**src/rtl/square_pkg.sv**
```systemverilog
// ----------------------------------------------------------------------------
// square_pkg
// Shared definitions for the sequential squarer and its BCD converter.
//   state_t      : control states of square_finder
//   DEFAULT_*    : default operand width and BCD digit count
//   bcdAdjust()  : double-dabble digit correction (+3 when digit >= 5)
// ----------------------------------------------------------------------------
package square_pkg;

  localparam int DEFAULT_WIDTH  = 8;
  localparam int DEFAULT_DIGITS = 5;

  localparam logic [3:0] BCD_ADJUST_THRESHOLD = 4'd5;
  localparam logic [3:0] BCD_ADJUST           = 4'd3;

  typedef enum logic [1:0] {
    IDLE,
    MULTIPLY,
    CONVERT,
    DONE
  } state_t;

  // A digit of 5 or more would become >= 10 after the next left shift,
  // so it is pre-corrected by +3 to carry into the next digit instead.
  function automatic logic [3:0] bcdAdjust(input logic [3:0] digit);
    return (digit >= BCD_ADJUST_THRESHOLD) ? digit + BCD_ADJUST : digit;
  endfunction

endpackage

```
**src/rtl/binary_to_bcd_sequential.sv**
```systemverilog
// ----------------------------------------------------------------------------
// binary_to_bcd_sequential
// Clocked double-dabble converter, one bit per clock.
// Ports:
//   clock, reset : system clock, synchronous active-high reset
//   i_load       : capture i_bin and begin a conversion (IN_WIDTH cycles)
//   i_bin        : unsigned binary value to convert
//   o_done       : high during the cycle whose rising edge completes the
//                  conversion (combinational, one cycle wide)
//   o_bcd        : packed BCD result, valid while o_done is high
// ----------------------------------------------------------------------------
module binary_to_bcd_sequential
  import square_pkg::*;
#(
  parameter int IN_WIDTH = 2 * DEFAULT_WIDTH,
  parameter int DIGITS   = DEFAULT_DIGITS
) (
  input  logic                  clock,
  input  logic                  reset,
  input  logic                  i_load,
  input  logic [IN_WIDTH-1:0]   i_bin,
  output logic                  o_done,
  output logic [4*DIGITS-1:0]   o_bcd
);

  localparam int CW = $clog2(IN_WIDTH + 1);

  logic [IN_WIDTH-1:0] r_bin;
  logic [4*DIGITS-1:0] r_bcd;
  logic [CW-1:0]       r_count;
  logic                r_active;

  logic [4*DIGITS-1:0] w_adjusted;
  logic [4*DIGITS-1:0] w_bcdShifted;
  logic                w_lastStep;

  // Correct every digit before the shift of this step.
  always_comb begin
    w_adjusted = r_bcd;
    for (int d = 0; d < DIGITS; d++) begin
      w_adjusted[4*d +: 4] = bcdAdjust(r_bcd[4*d +: 4]);
    end
  end

  // The top bit of the BCD field falls off; DIGITS is sized so it is always 0.
  assign w_bcdShifted = (w_adjusted << 1) | {{(4*DIGITS-1){1'b0}}, r_bin[IN_WIDTH-1]};
  assign w_lastStep   = r_active && (r_count == CW'(IN_WIDTH - 1));

  assign o_done = w_lastStep;
  assign o_bcd  = w_bcdShifted;

  // Shift register and step counter; load takes priority over stepping.
  always_ff @(posedge clock) begin
    if (reset) begin
      r_bin    <= '0;
      r_bcd    <= '0;
      r_count  <= '0;
      r_active <= 1'b0;
    end else if (i_load) begin
      r_bin    <= i_bin;
      r_bcd    <= '0;
      r_count  <= '0;
      r_active <= 1'b1;
    end else if (r_active) begin
      r_bcd    <= w_bcdShifted;
      r_bin    <= r_bin << 1;
      r_count  <= r_count + CW'(1);
      if (w_lastStep) begin
        r_active <= 1'b0;
      end
    end
  end

endmodule

```
**src/rtl/square_finder.sv**
```systemverilog
// ----------------------------------------------------------------------------
// square_finder
// Sequential squarer: shift-and-add multiply of alpha by itself (WIDTH
// cycles) followed by a sequential binary-to-BCD conversion (2*WIDTH cycles).
// Ports:
//   clock, reset   : system clock, synchronous active-high reset
//   start          : request a new square; honoured only in IDLE
//   alpha          : unsigned operand, captured when start is accepted
//   busy           : high in MULTIPLY and CONVERT
//   done           : one-cycle pulse when square/square_decimal update
//   square         : registered 2*WIDTH-bit product
//   square_decimal : registered packed BCD of square, digit 0 in [3:0]
// ----------------------------------------------------------------------------
module square_finder
  import square_pkg::*;
#(
  parameter int WIDTH  = DEFAULT_WIDTH,
  parameter int DIGITS = DEFAULT_DIGITS
) (
  input  logic                 clock,
  input  logic                 reset,
  input  logic                 start,
  input  logic [WIDTH-1:0]     alpha,
  output logic                 busy,
  output logic                 done,
  output logic [2*WIDTH-1:0]   square,
  output logic [4*DIGITS-1:0]  square_decimal
);

  localparam int CW = $clog2(WIDTH + 1);

  state_t               r_state;
  state_t               w_nextState;

  logic [2*WIDTH-1:0]   r_mcand;
  logic [WIDTH-1:0]     r_mplier;
  logic [2*WIDTH-1:0]   r_acc;
  logic [CW-1:0]        r_count;

  logic [2*WIDTH-1:0]   w_accNext;
  logic                 w_accept;
  logic                 w_loadConv;
  logic                 w_capture;
  logic                 w_convDone;
  logic [4*DIGITS-1:0]  w_convBcd;

  assign w_accNext = r_mplier[0] ? (r_acc + r_mcand) : r_acc;

  // State register.
  always_ff @(posedge clock) begin
    if (reset) begin
      r_state <= IDLE;
    end else begin
      r_state <= w_nextState;
    end
  end

  // Next-state and control decode. The converter is loaded with w_accNext so
  // the final multiply step and the converter load share the same edge.
  always_comb begin
    w_nextState = r_state;
    w_accept    = 1'b0;
    w_loadConv  = 1'b0;
    w_capture   = 1'b0;
    busy        = 1'b0;
    done        = 1'b0;
    case (r_state)
      IDLE: begin
        if (start) begin
          w_accept    = 1'b1;
          w_nextState = MULTIPLY;
        end
      end
      MULTIPLY: begin
        busy = 1'b1;
        if (r_count == CW'(WIDTH - 1)) begin
          w_loadConv  = 1'b1;
          w_nextState = CONVERT;
        end
      end
      CONVERT: begin
        busy = 1'b1;
        if (w_convDone) begin
          w_capture   = 1'b1;
          w_nextState = DONE;
        end
      end
      DONE: begin
        done        = 1'b1;
        w_nextState = IDLE;
      end
      default: begin
        w_nextState = IDLE;
      end
    endcase
  end

  // Shift-and-add multiplier datapath; the accumulator holds the product
  // through CONVERT so it can be published alongside the BCD result.
  always_ff @(posedge clock) begin
    if (reset) begin
      r_mcand  <= '0;
      r_mplier <= '0;
      r_acc    <= '0;
      r_count  <= '0;
    end else if (w_accept) begin
      r_mcand  <= {{WIDTH{1'b0}}, alpha};
      r_mplier <= alpha;
      r_acc    <= '0;
      r_count  <= '0;
    end else if (r_state == MULTIPLY) begin
      r_acc    <= w_accNext;
      r_mcand  <= r_mcand << 1;
      r_mplier <= r_mplier >> 1;
      r_count  <= r_count + CW'(1);
    end
  end

  // Published results change only on the edge entering DONE.
  always_ff @(posedge clock) begin
    if (reset) begin
      square         <= '0;
      square_decimal <= '0;
    end else if (w_capture) begin
      square         <= r_acc;
      square_decimal <= w_convBcd;
    end
  end

  binary_to_bcd_sequential #(
    .IN_WIDTH (2 * WIDTH),
    .DIGITS   (DIGITS)
  ) u_bcd (
    .clock  (clock),
    .reset  (reset),
    .i_load (w_loadConv),
    .i_bin  (w_accNext),
    .o_done (w_convDone),
    .o_bcd  (w_convBcd)
  );

endmodule

```
**config.mk**
```make
export PLATFORM = ihp-sg13g2
export DESIGN_NAME = square_finder
export DESIGN_NICKNAME = d
export VERILOG_FILES = /design/src/rtl/square_pkg.sv /design/src/rtl/binary_to_bcd_sequential.sv /design/src/rtl/square_finder.sv
export SDC_FILE = /design/constraint.sdc
export NUM_CORES = 1
export LEC_CHECK = 0
export BUFFER_PORTS_ARGS = -buffer_cell sg13g2_buf_2
export CAP_MARGIN = 20
export CORE_MARGIN = 22
export CORE_UTILIZATION = 25
export DETAILED_ROUTE_END_ITERATION = 7
export PLACE_DENSITY = 0.48
export SLEW_MARGIN = 20
export SYNTH_ARGS = -nofsm -noshare
export SYNTH_HDL_FRONTEND = slang
export SYNTH_SLANG_ARGS = --single-unit
```
**constraint.sdc**
```tcl
create_clock -name clock -period 1.6 [get_ports clock]
set_clock_uncertainty 0.15 [all_clocks]
set_input_delay 0.24 -clock clock [delete_from_list [all_inputs] [get_ports clock]]
set_output_delay 0.24 -clock clock [all_outputs]
set_load 0.02 [all_outputs]
```
# Word-level counts from Yosys, hierarchy flattened
# Cells that the tools add are included.
# W data, S select, Z words.
[op_classes]
add_sub_neg = 8
order_cmp = 5
n_eq_ne = 8
muxes = 27
n_bitwise = 1
reduce_logical = 8
[op_table]
columns = ["op", "count"]
rows = [
  ["$mux W16", 3],
  ["$mux W8", 4],
  ["$ge A4 B3 Y1 const B", 5],
  ["$or A20 B1 Y20", 1],
  ["$add A16 B16 Y16", 1],
  ["$add A4 B2 Y4 const B", 4],
  ["$mux W4", 4],
  ["$mux W1", 11],
  ["$pmux W2 S4", 1],
  ["$mux W2", 3],
  ["$reduce_or A2 Y1", 3],
  ["$add A5 B1 Y5 const B", 1],
  ["$eq A5 B4 Y1 const B", 1],
  ["$add A4 B1 Y4 const B", 1],
  ["$eq A2 B2 Y1 const B", 2],
  ["$eq A4 B3 Y1 const B", 1],
  ["$ne A2 B2 Y1 const B", 2],
  ["$reduce_bool A2 Y1", 2],
  ["$add A3 B2 Y3 const B", 1],
  ["$mux W3", 1],
  ["$reduce_and A3 Y1", 1],
  ["$eq A2 B1 Y1 const B", 1],
  ["$logic_not A2 Y1", 1],
  ["$ne A2 B1 Y1 const B", 1],
  ["$logic_and A1 B1 Y1", 1],
]
[totals]
ff_bits = 124
inputBits = 11
output_inout_bits = 38

# Logic depth before layout (Yosys ltp)
# Gate-level depths: netlist of the first run.
[depth]
depth_word = 5
mapped_depth = 12
mapped_depth_nobuf = 10

# Hierarchy
# A second synthesis of the first run with hierarchy kept.
[hier_totals]
hier_cells = 853
area_unflattened_um2 = 12996.1
[by_module_without_submodules]
columns = ["module", "instances", "cells_per_inst", "area_each_um2"]
rows = [
  ["square_finder", 1, 561, 8703.5],
  ["binary_to_bcd_sequential", 1, 292, 4292.6],
]

# Worst setup path before layout of the first run
# No wires, ideal clock.
[synth_timing]
path_kind = "register to register"
from = "register r_acc[4]"
to = "register u_bcd.r_bin[14]"
setup_ns = 0.120
arrival_time_ns = 1.528
setup_slack_ns = -0.198
path_stages_with_launch = 13
path_buffers = 2
synth_period_minus_slack_ns = 1.798
path_cell_list = "dfrbpq_1 -> buf_16 -> nor2_2 -> nor3_2 -> a221oi_1 -> buf_4 -> o21ai_1 -> nand3_1 -> and4_1 -> nor3_2 -> xor2_1 -> and4_1 -> nor4_2"
[synth_via]
elab_chain_len = 3
[synth_rtl]
columns = ["element", "line_no", "text"]
rows = [
  ["from (decl)", "square_finder.sv:37", "logic [2*WIDTH-1:0] r_acc;"],
  ["from (signal assigned)", "square_finder.sv:112", "r_acc <= w_accNext;"],
  ["$add A16 B16 Y16", "square_finder.sv:47", "assign w_accNext = r_mplier[0] ? (r_acc + r_mcand) : r_acc;"],
  ["$mux W16", "square_finder.sv:47", ""],
  ["$mux W16", "binary_to_bcd_sequential.sv:59", "end else if (i_load) begin"],
  ["to (signal assigned)", "binary_to_bcd_sequential.sv:60", "r_bin <= i_bin;"],
  ["to (signal assigned)", "binary_to_bcd_sequential.sv:66", "r_bin <= r_bin << 1;"],
  ["to (decl)", "binary_to_bcd_sequential.sv:28", "logic [IN_WIDTH-1:0] r_bin;"],
]
# Every way passes these cells.
# A chain may end at the register's enable or synchronous reset.

# Worst setup path after layout of the first run
[layout_timing]
from = "register r_mcand[3]"
to = "register u_bcd.r_bin[14]"
[layout_via]
elab_chain_len = 3
[layout_rtl]
columns = ["element", "line_no", "text"]
rows = [
  ["from (decl)", "square_finder.sv:35", "logic [2*WIDTH-1:0] r_mcand;"],
  ["from (signal assigned)", "square_finder.sv:107", "r_mcand <= {{WIDTH{1'b0}}, alpha};"],
  ["from (signal assigned)", "square_finder.sv:113", "r_mcand <= r_mcand << 1;"],
  ["$add A16 B16 Y16", "square_finder.sv:47", ""],
  ["$mux W16", "square_finder.sv:47", ""],
  ["$mux W16", "binary_to_bcd_sequential.sv:59", ""],
]
# Every way passes these cells.

==> results of run 1 <==
## logic make-up (layout without fill, tap and decap cells)
family,count (synthesis),in the layout
simple gates,355,355
mux,13,13
xor+xnor,49,49
other cells,1,124
compound gates,166,166
flops,124,124
buf+inv,94,285
## synth_stat cells (11+ instances only)
master,count
sg13g2_buf_1,46
sg13g2_a21oi_1,92
sg13g2_xor2_1,14
sg13g2_inv_1,27
sg13g2_nand3_1,15
sg13g2_o21ai_1,35
sg13g2_nor2_1,122
sg13g2_mux2_1,12
sg13g2_a221oi_1,14
sg13g2_buf_8,11
sg13g2_a22oi_1,14
sg13g2_xnor2_1,35
sg13g2_nor3_1,25
sg13g2_nor2b_1,16
sg13g2_nand2_1,115
sg13g2_dfrbpq_1,124
## state kept, by name, indices dropped and copies added, names as in the netlist
| signal | count |
|---|---|
| r_mcand | 16 |
| square_decimal | 20 |
| r_count | 4 |
| u_bcd.r_bcd | 20 |
| u_bcd.r_bin | 16 |
| r_mplier | 8 |
| u_bcd.r_count | 5 |
| r_acc | 16 |
| u_bcd.r_active | 1 |
| r_state | 2 |
| square | 16 |
## final cells by class
type / count / area (sq um)
Clock inverter: 4 / 21.8
Timing Repair Buffer: 201 / 1730
Tie cell: 124 / 900
Inverter: 29 / 161
Multi-Input combinational cell: 583 / 5630
Clock buffer: 51 / 1520
Sequential cell: 124 / 6090
Fill cell: 3322 / 33800
## power by group through the flow
stage / clock, uW / combinational [uW] / sequential, uW
2_1_floorplan: 0 / 175 / 4300
3_3_place_gp: 0 / 246 / 4300
3_5_place_dp: 0 / 245 / 4300
4_1_cts: 4270 / 265 / 4270
5_1_grt: 4420 / 311 / 4270
6_report: 4180 / 271 / 4270
## repair_timing
action / 4_1_cts / 5_1_grt
endpoints found under the hold margin: 13 / 0
endpoints found under the setup margin: 19 / 37
hold buffers: 8 / 0
setup buffers: 14 / 9
pin swaps: 41 / 38
resized for setup: 21 / 10
## worst max-delay path, stage by stage, from the launching register on
cell and delay [ns]:
sg13g2_dfrbpq_2 0.19, sg13g2_buf_1 0.07, sg13g2_a22oi_1 0.08, sg13g2_nor2_1 0.07, sg13g2_a221oi_1 0.06, sg13g2_o21ai_1 0.11, sg13g2_buf_2 0.12, sg13g2_nand3_1 0.18
sg13g2_and4_1 0.16, sg13g2_nor3_2 0.13, sg13g2_xor2_1 0.17, sg13g2_and4_1 0.18, sg13g2_nor4_2 0.04
## stage by stage
stage          hold slack (ns)  utilization, %  total power [uW]
6_report                0.0321            32.2              8730
5_1_grt                 0.0157            32.2              9000
4_1_cts               0.000947            32.0              8800
3_5_place_dp             0.142            28.3              4540
3_3_place_gp             0.139            28.3              4540
2_1_floorplan            0.132               -              4470
## metal layers
metal | wire [um] | vias to the layer above
Metal1 | - | 3280
Metal2 | 12500 | 2547
Metal4 | 101 | 0
Metal5 | 0 | -
Metal3 | 10400 | 28
## final timing paths
kind	to	slack, ns	cells past startpoint	from
max	u_bcd.r_bin[14]	-0.23	12	r_mcand[3]
min	r_mcand[4]	0.03	3	alpha[4]
max reg2reg	u_bcd.r_bin[14]	-0.23	12	r_mcand[3]
min reg2reg	square[11]	0.15	2	square[11]
## layout by cell type, fill, tap and decap left out, drive strengths merged
master and count:
nand2 116, a221oi 14, inv 33, nand2b 10, a22oi 14, xor2 14, nand3b 4, and3 2
nand4 8, dfrbpq 124, nor4 2, or2 11, xnor2 35, and2 7, and4 6, buf 244
o21ai 35, a21o 10, mux2 13, or3 3, nand3 15, nor2 126, a21oi 93, nor3 28
dlygate4sd3 8, tiehi 124, nor2b 16, or4 1
==> Flow_metrics.wiki, run 1 <==
{| class="wikitable"
! Metric !! Value
|-
| Yosys warnings || 1
|-
| FF+latch count, synth || 124
|-
| Yosys top cell area share || 48.5%
|-
| Count of placed standard cells including taps || 1038
|-
| Max-capacitance violation count || 0
|-
| Max-slew violation total from the final report || 0
|-
| Register area share after synthesis || 48.5%
|-
| I/O pin count || 49
|-
| Total GRT Usage || 4.34%
|-
| Number of levels the H-tree was split into || 5
|-
| Antenna viol nets, final || 0
|-
| TAP cells || 0
|-
| Clock root cell || sg13g2_buf_8
|-
| Main combinational cell family by area after synthesis || simple AND/OR/NAND/NOR gates
|-
| Net switching power || 1400 uW
|-
| Die span in y || 268 um
|-
| X dimension of the die || 268 um
|-
| Unrepaired setup endpoints after global routing || true
|-
| Slack of the critical path || -0.227 ns
|-
| Endpoint type of the worst setup path || flop
|-
| Number of distinct library cells after synthesis || 40
|-
| Final routed wire length divided by cell count || 20.6 um
|-
| Layout cell share with drive strength beyond 1 || 14.6%
|-
| Half-perimeter wire length after detailed placement || 17600 um
|-
| Fin crit share || 114%
|-
| Final Setup Violations || 18
|-
| Number of antenna violations at the first check in global routing || 0
|-
| Clock net sink count || 124
|-
| Starting utilization of the core area || 25.1%
|-
| Shortest period the worst path allows || 1.83 ns
|-
| Core region area || 0.0499 sq mm
|-
| Main area contributors after synthesis || sg13g2_dfrbpq_1 (48%), sg13g2_nor2_1 (7.1%), sg13g2_nand2_1 (6.7%)
|-
| Maximum operating frequency || 0.547 GHz
|-
| Summed negative setup slack over all endpoints || -2.28 ns
|-
| Via count of the first global-routing pass || 6196
|-
| Cell leakage power || 2.19 uW
|-
| Synthesized instance count || 802
|-
| Count of input and output buffers || 48
|-
| Synthesized-area fraction occupied by xor and xnor cells || 5.68%
|-
| Wire length of the first global-routing pass || 37100 um
|-
| Non-filler instance count after layout || 1116
|-
| Arrival time of the worst setup path || 1.93 ns
|-
| Synth area leader || sg13g2_dfrbpq_1
|-
| Power share of the clock group || 48.0%
|-
| Total Routed Length || 23000 um
|-
| 1st-iter DRT viols || 205
|-
| Via Count || 5855
|-
| Antenna fix cells || 0
|-
| Largest driver fanout on the critical path || 5
|-
| Mean cell area of the mapped netlist || 15.6 sq um
|-
| Simple-gate area share of the yosys netlist || 23.3%
|-
| IR Drop Worst-Case VDD || 0.00861 V
|-
| Synth Cell Area || 0.0125 sq mm
|-
| Row cnt || 59
|-
| Placed standard-cell area || 0.0141 sq mm
|-
| Power share of the sequential group || 48.9%
|-
| Busiest layer in global routing || Metal2
|-
| First-pass iteration count of the detailed router || 4
|-
| Outcome || finished, violations left
|-
| DR vias/cell || 5.25
|-
| Fraction of the mapped netlist area in compound gates || 13.2%
|-
| Maximum buffer depth of the clock tree || 3
|-
| Post-layout nets || 1123
|-
| Metal4 track demand over resource || 0%
|-
| Metal2 track demand over resource in global routing || 10.3%
|-
| Most used flip-flop cell after synthesis || sg13g2_dfrbpq_1
|-
| Metal3 GRT Util || 7.34%
|-
| Ratio of total power to cell area || 544 mW/mm^2
|-
| Clock-pin slew of the registers on the worst-case setup and hold paths || 0.02 ns
|-
| Final standard cell area without fillers || 0.0161 sq mm
|-
| Crit path launch type || flop
|-
| Combinational group share of total power || 3.1%
|-
| Worst-skew pair later-pin latency || 0.37 ns
|-
| Design internal power || 7330 uW
|-
| Setup slack at placement || -0.214 ns
|-
| Clock tree from TritonCTS || built
|-
| Total grt overflow || 0
|-
| Fin. Hold Viols || 0
|-
| CP Data Required Time || 1.70 ns
|-
| Number of max-fanout violations in the final report || 1
|-
| Layout area overhead || 28.1%
|-
| Total die area || 0.0717 sq mm
|-
| Hold Path Class || input port to flop
|-
| Fraction of synthesized area in multiplexers || 1.90%
|-
| Start-to-end type of the worst setup path || flop to flop
|-
| Number of buffers created by CTS || 49
|-
| Number of remaining DRC errors || 0
|-
| Violations in the final reports || fanout limit, setup timing
|-
| Share of total power consumed by net switching || 16.0%
|-
| Actual transition at the worst max-transition pin || 0.398 ns
|-
| Maximum number of pins on one net before global-route repair || 17
|-
| Final weighted congestion in routability-driven placement || 0.494
|-
| Remaining max-slew budget at the tightest pin || 84.1%
|}
Note: power is estimated with default switching activity, not from simulation.
==> run 2, diff against run 1 <==
--- a/config.mk
+++ b/config.mk
@@ -8,9 +8,9 @@
 export BUFFER_PORTS_ARGS = -buffer_cell sg13g2_buf_2
 export CAP_MARGIN = 20
 export CORE_MARGIN = 22
-export CORE_UTILIZATION = 25
+export CORE_UTILIZATION = 55
 export DETAILED_ROUTE_END_ITERATION = 7
-export PLACE_DENSITY = 0.48
+export PLACE_DENSITY = 0.86
 export SLEW_MARGIN = 20
 export SYNTH_ARGS = -nofsm -noshare
 export SYNTH_HDL_FRONTEND = slang
==> run 2 against run 1 <==
The flow still finishes with violations (fanout limit, setup timing). Global-route usage rose by 4.4 points. Final area fell by 0.18%. First-iteration DRC count rose by 80%. Clock power barely moved. Critical endpoint unchanged.
==> Flow_metrics.wiki, run 2 (same netlist as run 1, synthesis figures left out) <==
{| class="wikitable"
! Metric !! Value
|-
| Outcome || finished, violations left
|-
| Violations in the final reports || fanout limit, setup timing
|-
| Clock root cell || sg13g2_buf_8
|-
| Number of antenna violations at the first check in global routing || 0 (unchanged)
|-
| Count of input and output buffers || 48 (unchanged)
|-
| 1st-iter DRT viols || 368 (+80%)
|-
| Fin. Hold Viols || 0 (unchanged)
|-
| Max-slew violation total from the final report || 0 (unchanged)
|-
| Hold Path Class || input port to flop
|-
| X dimension of the die || 195 um (-27%)
|-
| Final routed wire length divided by cell count || 22.2 um (+7.7%)
|-
| Endpoint of the lowest-slack register-to-register path || u_bcd.r_bin[14]
|-
| End-of-flow core utilization || 72.1% (+40 points)
|-
| Clock tree from TritonCTS || built
|-
| Core region area || 0.0222 sq mm (-55%)
|-
| Internal reg-to-reg setup slack || -0.36 ns (-0.13 ns)
|-
| Starting utilization of the core area || 56.4% (+31 points)
|-
| Number of cell instances on the worst register-to-register path || 12 (unchanged)
|-
| Metal4 track demand over resource || 0.511% (+0.51 points)
|-
| Combined buffer and inverter count along the critical path || 2 (unchanged)
|-
| Max-capacitance violation count || 0 (unchanged)
|-
| Antenna fix cells || 0 (unchanged)
|-
| Die span in y || 195 um (-27%)
|-
| Largest registers ranked by flip-flop count || square_decimal: 20 flops, u_bcd.r_bcd: 20 flops
|-
| I/O pin count || 49 (unchanged)
|-
| Number of cells on the critical path || 12 (unchanged)
|-
| Crit path max-delay family || simple AND/OR/NAND/NOR gates
|-
| Count of placed standard cells including taps || 1026 (-1.2%)
|-
| Unrepaired setup endpoints after global routing || true
|-
| Via Count || 6315 (+7.9%)
|-
| Maximum buffer depth of the clock tree || 3 (unchanged)
|-
| Metal3 GRT Util || 12.0% (+4.7 points)
|-
| DR vias/cell || 5.67 (+8.1%)
|-
| Fin crit share || 122% (+8.1 points)
|-
| Clock net sink count || 124 (unchanged)
|-
| FF-to-FF Start || r_mcand[1]
|-
| Layout area overhead || 27.9%
|-
| Total grt overflow || 0 (unchanged)
|-
| Via count of the first global-routing pass || 6073 (-2.0%)
|-
| Top library cells by usage in the layout, fill and taps aside || sg13g2_tiehi (124), sg13g2_buf_1 (122), sg13g2_nor2_1 (115), sg13g2_dfrbpq_1 (113), sg13g2_nand2_1 (112)
|-
| Final Setup Violations || 20 (+2)
|-
| Number of levels the H-tree was split into || 5 (unchanged)
|-
| Antenna viol nets, final || 0 (unchanged)
|-
| Worst-path cell chain || a22oi_1 -> nor2_2 -> a221oi_1 -> o21ai_1 -> buf_1 -> nand3_1 -> buf_1 -> and4_1 -> nor3_2 -> xor2_1 -> and4_1 -> nor4_2
|-
| Cell leakage power || 0.502 uW (-77%)
|-
| Clock-pin slew of the registers on the worst-case setup and hold paths || 0.02 ns (about the same)
|-
| Cell depth of the worst min-delay path || 3 (unchanged)
|-
| Min-Delay Endpoint || r_mplier[1]
|-
| Final weighted congestion in routability-driven placement || 0.511 (+3.5%)
|-
| Half-perimeter wire length after detailed placement || 17100 um (-3.1%)
|-
| Worst-skew pair later-pin latency || 0.37 ns (about the same)
|-
| Wire length of the first global-routing pass || 39100 um (+5.6%)
|-
| Layout cell share with drive strength beyond 1 || 15.0% (+0.39 points)
|-
| Metal2 track demand over resource in global routing || 23.8% (+13 points)
|-
| Leading cell type in the layout, fill and taps excluded || sg13g2_tiehi
|-
| IR Drop Worst-Case VDD || 0.0136 V (+58%)
|-
| Number of buffers created by CTS || 49 (unchanged)
|-
| Maximum number of pins on one net before global-route repair || 17 (unchanged)
|-
| Maximum operating frequency || 0.511 GHz (-6.6%)
|-
| CP Data Required Time || 1.69 ns (about the same)
|-
| Ratio of total power to cell area || 545 mW/mm^2 (+0.16%)
|-
| Number of remaining DRC errors || 0 (unchanged)
|-
| Endpoint type of the worst setup path || flop
|-
| Crit path launch type || flop
|-
| Largest driver fanout on the critical path || 3 (-2)
|-
| Total GRT Usage || 8.72% (+4.4 points)
|-
| Start-to-end type of the worst setup path || flop to flop
|-
| Post-layout nets || 1121 (-0.18%)
|-
| Total die area || 0.0380 sq mm (-47%)
|-
| Stage delay of the slowest cell on the critical path || 0.20 ns (about the same)
|-
| Slack of the critical path || -0.356 ns (-0.129 ns)
|-
| First-pass iteration count of the detailed router || 4 (unchanged)
|-
| Number of max-fanout violations in the final report || 1 (unchanged)
|-
| Shortest period the worst path allows || 1.96 ns (+0.129 ns)
|-
| Total Routed Length || 24700 um (+7.5%)
|-
| Startpoint of the lowest-slack hold path || alpha[1]
|-
| Busiest layer in global routing || Metal2
|-
| Remaining max-slew budget at the tightest pin || 86.2% (+2.0 points)
|-
| TAP cells || 0 (unchanged)
|-
| Start point of the critical path || r_mcand[1]
|-
| Actual transition at the worst max-transition pin || 0.347 ns (-0.0508 ns)
|-
| Row cnt || 39 (-34%)
|-
| Arrival time of the worst setup path || 2.05 ns (+0.12 ns)
|-
| Setup slack at placement || -0.272 ns (-0.0578 ns)
|-
| Non-filler instance count after layout || 1114 (-0.18%)
|-
| Highest-delay cell along the critical path || sg13g2_dfrbpq_2
|}
run 2: changes by cell type in the layout (fill, tap and decap cells not counted), moves of 2 or more:
cell             before  now
sg13g2_nor2_2         9   11
sg13g2_dfrbpq_1     115  113
sg13g2_buf_4          5    9
sg13g2_nor2_1       117  115
sg13g2_dfrbpq_2       9   11
sg13g2_buf_1        126  122
sg13g2_buf_8         36   34
run 2: worst max-delay path by stage:
stage,endpoint,slack [ns]
floorplan,u_bcd.r_bin[14],-0.13
global placement,u_bcd.r_bin[14],-0.17
detailed placement,u_bcd.r_bin[14],-0.27
CTS,u_bcd.r_bin[14],-0.23
global route,u_bcd.r_bin[14],-0.44
finish,u_bcd.r_bin[14],-0.36
run 2: final cells by class:
type                            instances  area, sq um
Fill cell                             965         6200
Sequential cell                       124         6090
Multi-Input combinational cell        583         5610
Timing Repair Buffer                  199         1710
Clock buffer                           51         1520
Tie cell                              124          900
Inverter                               29          163
Clock inverter                          4         21.8
run 2: worst reg2reg max path, delay by kind of cell, from the launching register on:
kind	cells	stage delay, ns
and+or+nand+nor	6	0.68
AOI/OAI and AO/OA	3	0.39
buffers and inverters	2	0.25
DFF	1	0.20
xor gates and xnor gates	1	0.18
run 2: where the power goes:
part	total (uW)	internal [uW]	switching, uW
clock network	4170	2980	1190
logic	281	96.2	184
registers	4270	4250	20.8
total	8720	7330	1400
run 2: per-layer routing:
metal   vias to the layer above  part of all wire [%]  routed length (um)
Metal3                      246                    38                9520
Metal1                     3268                     -                   -
Metal4                        0                   6.4                1580
Metal2                     2801                    55               13700
Metal5                        -                     0                   0
run 2: what timing repair did:
| item | in CTS | in global routing |
|---|---|---|
| hold buffers | 8 | 0 |
| setup endpoints to repair | 19 | 51 |
| pin swaps | 26 | 30 |
| gates resized for setup | 20 | 11 |
| hold endpoints to repair | 11 | 0 |
| setup buffers | 19 | 15 |
run 2: stage by stage:
stage / total power, uW / hold slack (ns) / setup TNS, ns / instance area, sq um
floorplan: 4470 / 0.132 / -0.250 / 13400
global route: 8940 / 0.0195 / -6.81 / 16000
detailed placement: 4540 / 0.140 / -2.32 / 14100
CTS: 8720 / 0.00743 / -2.89 / 15900
global placement: 4530 / 0.136 / -1.57 / 14100
finish: 8720 / 0.0103 / -4.35 / 16000
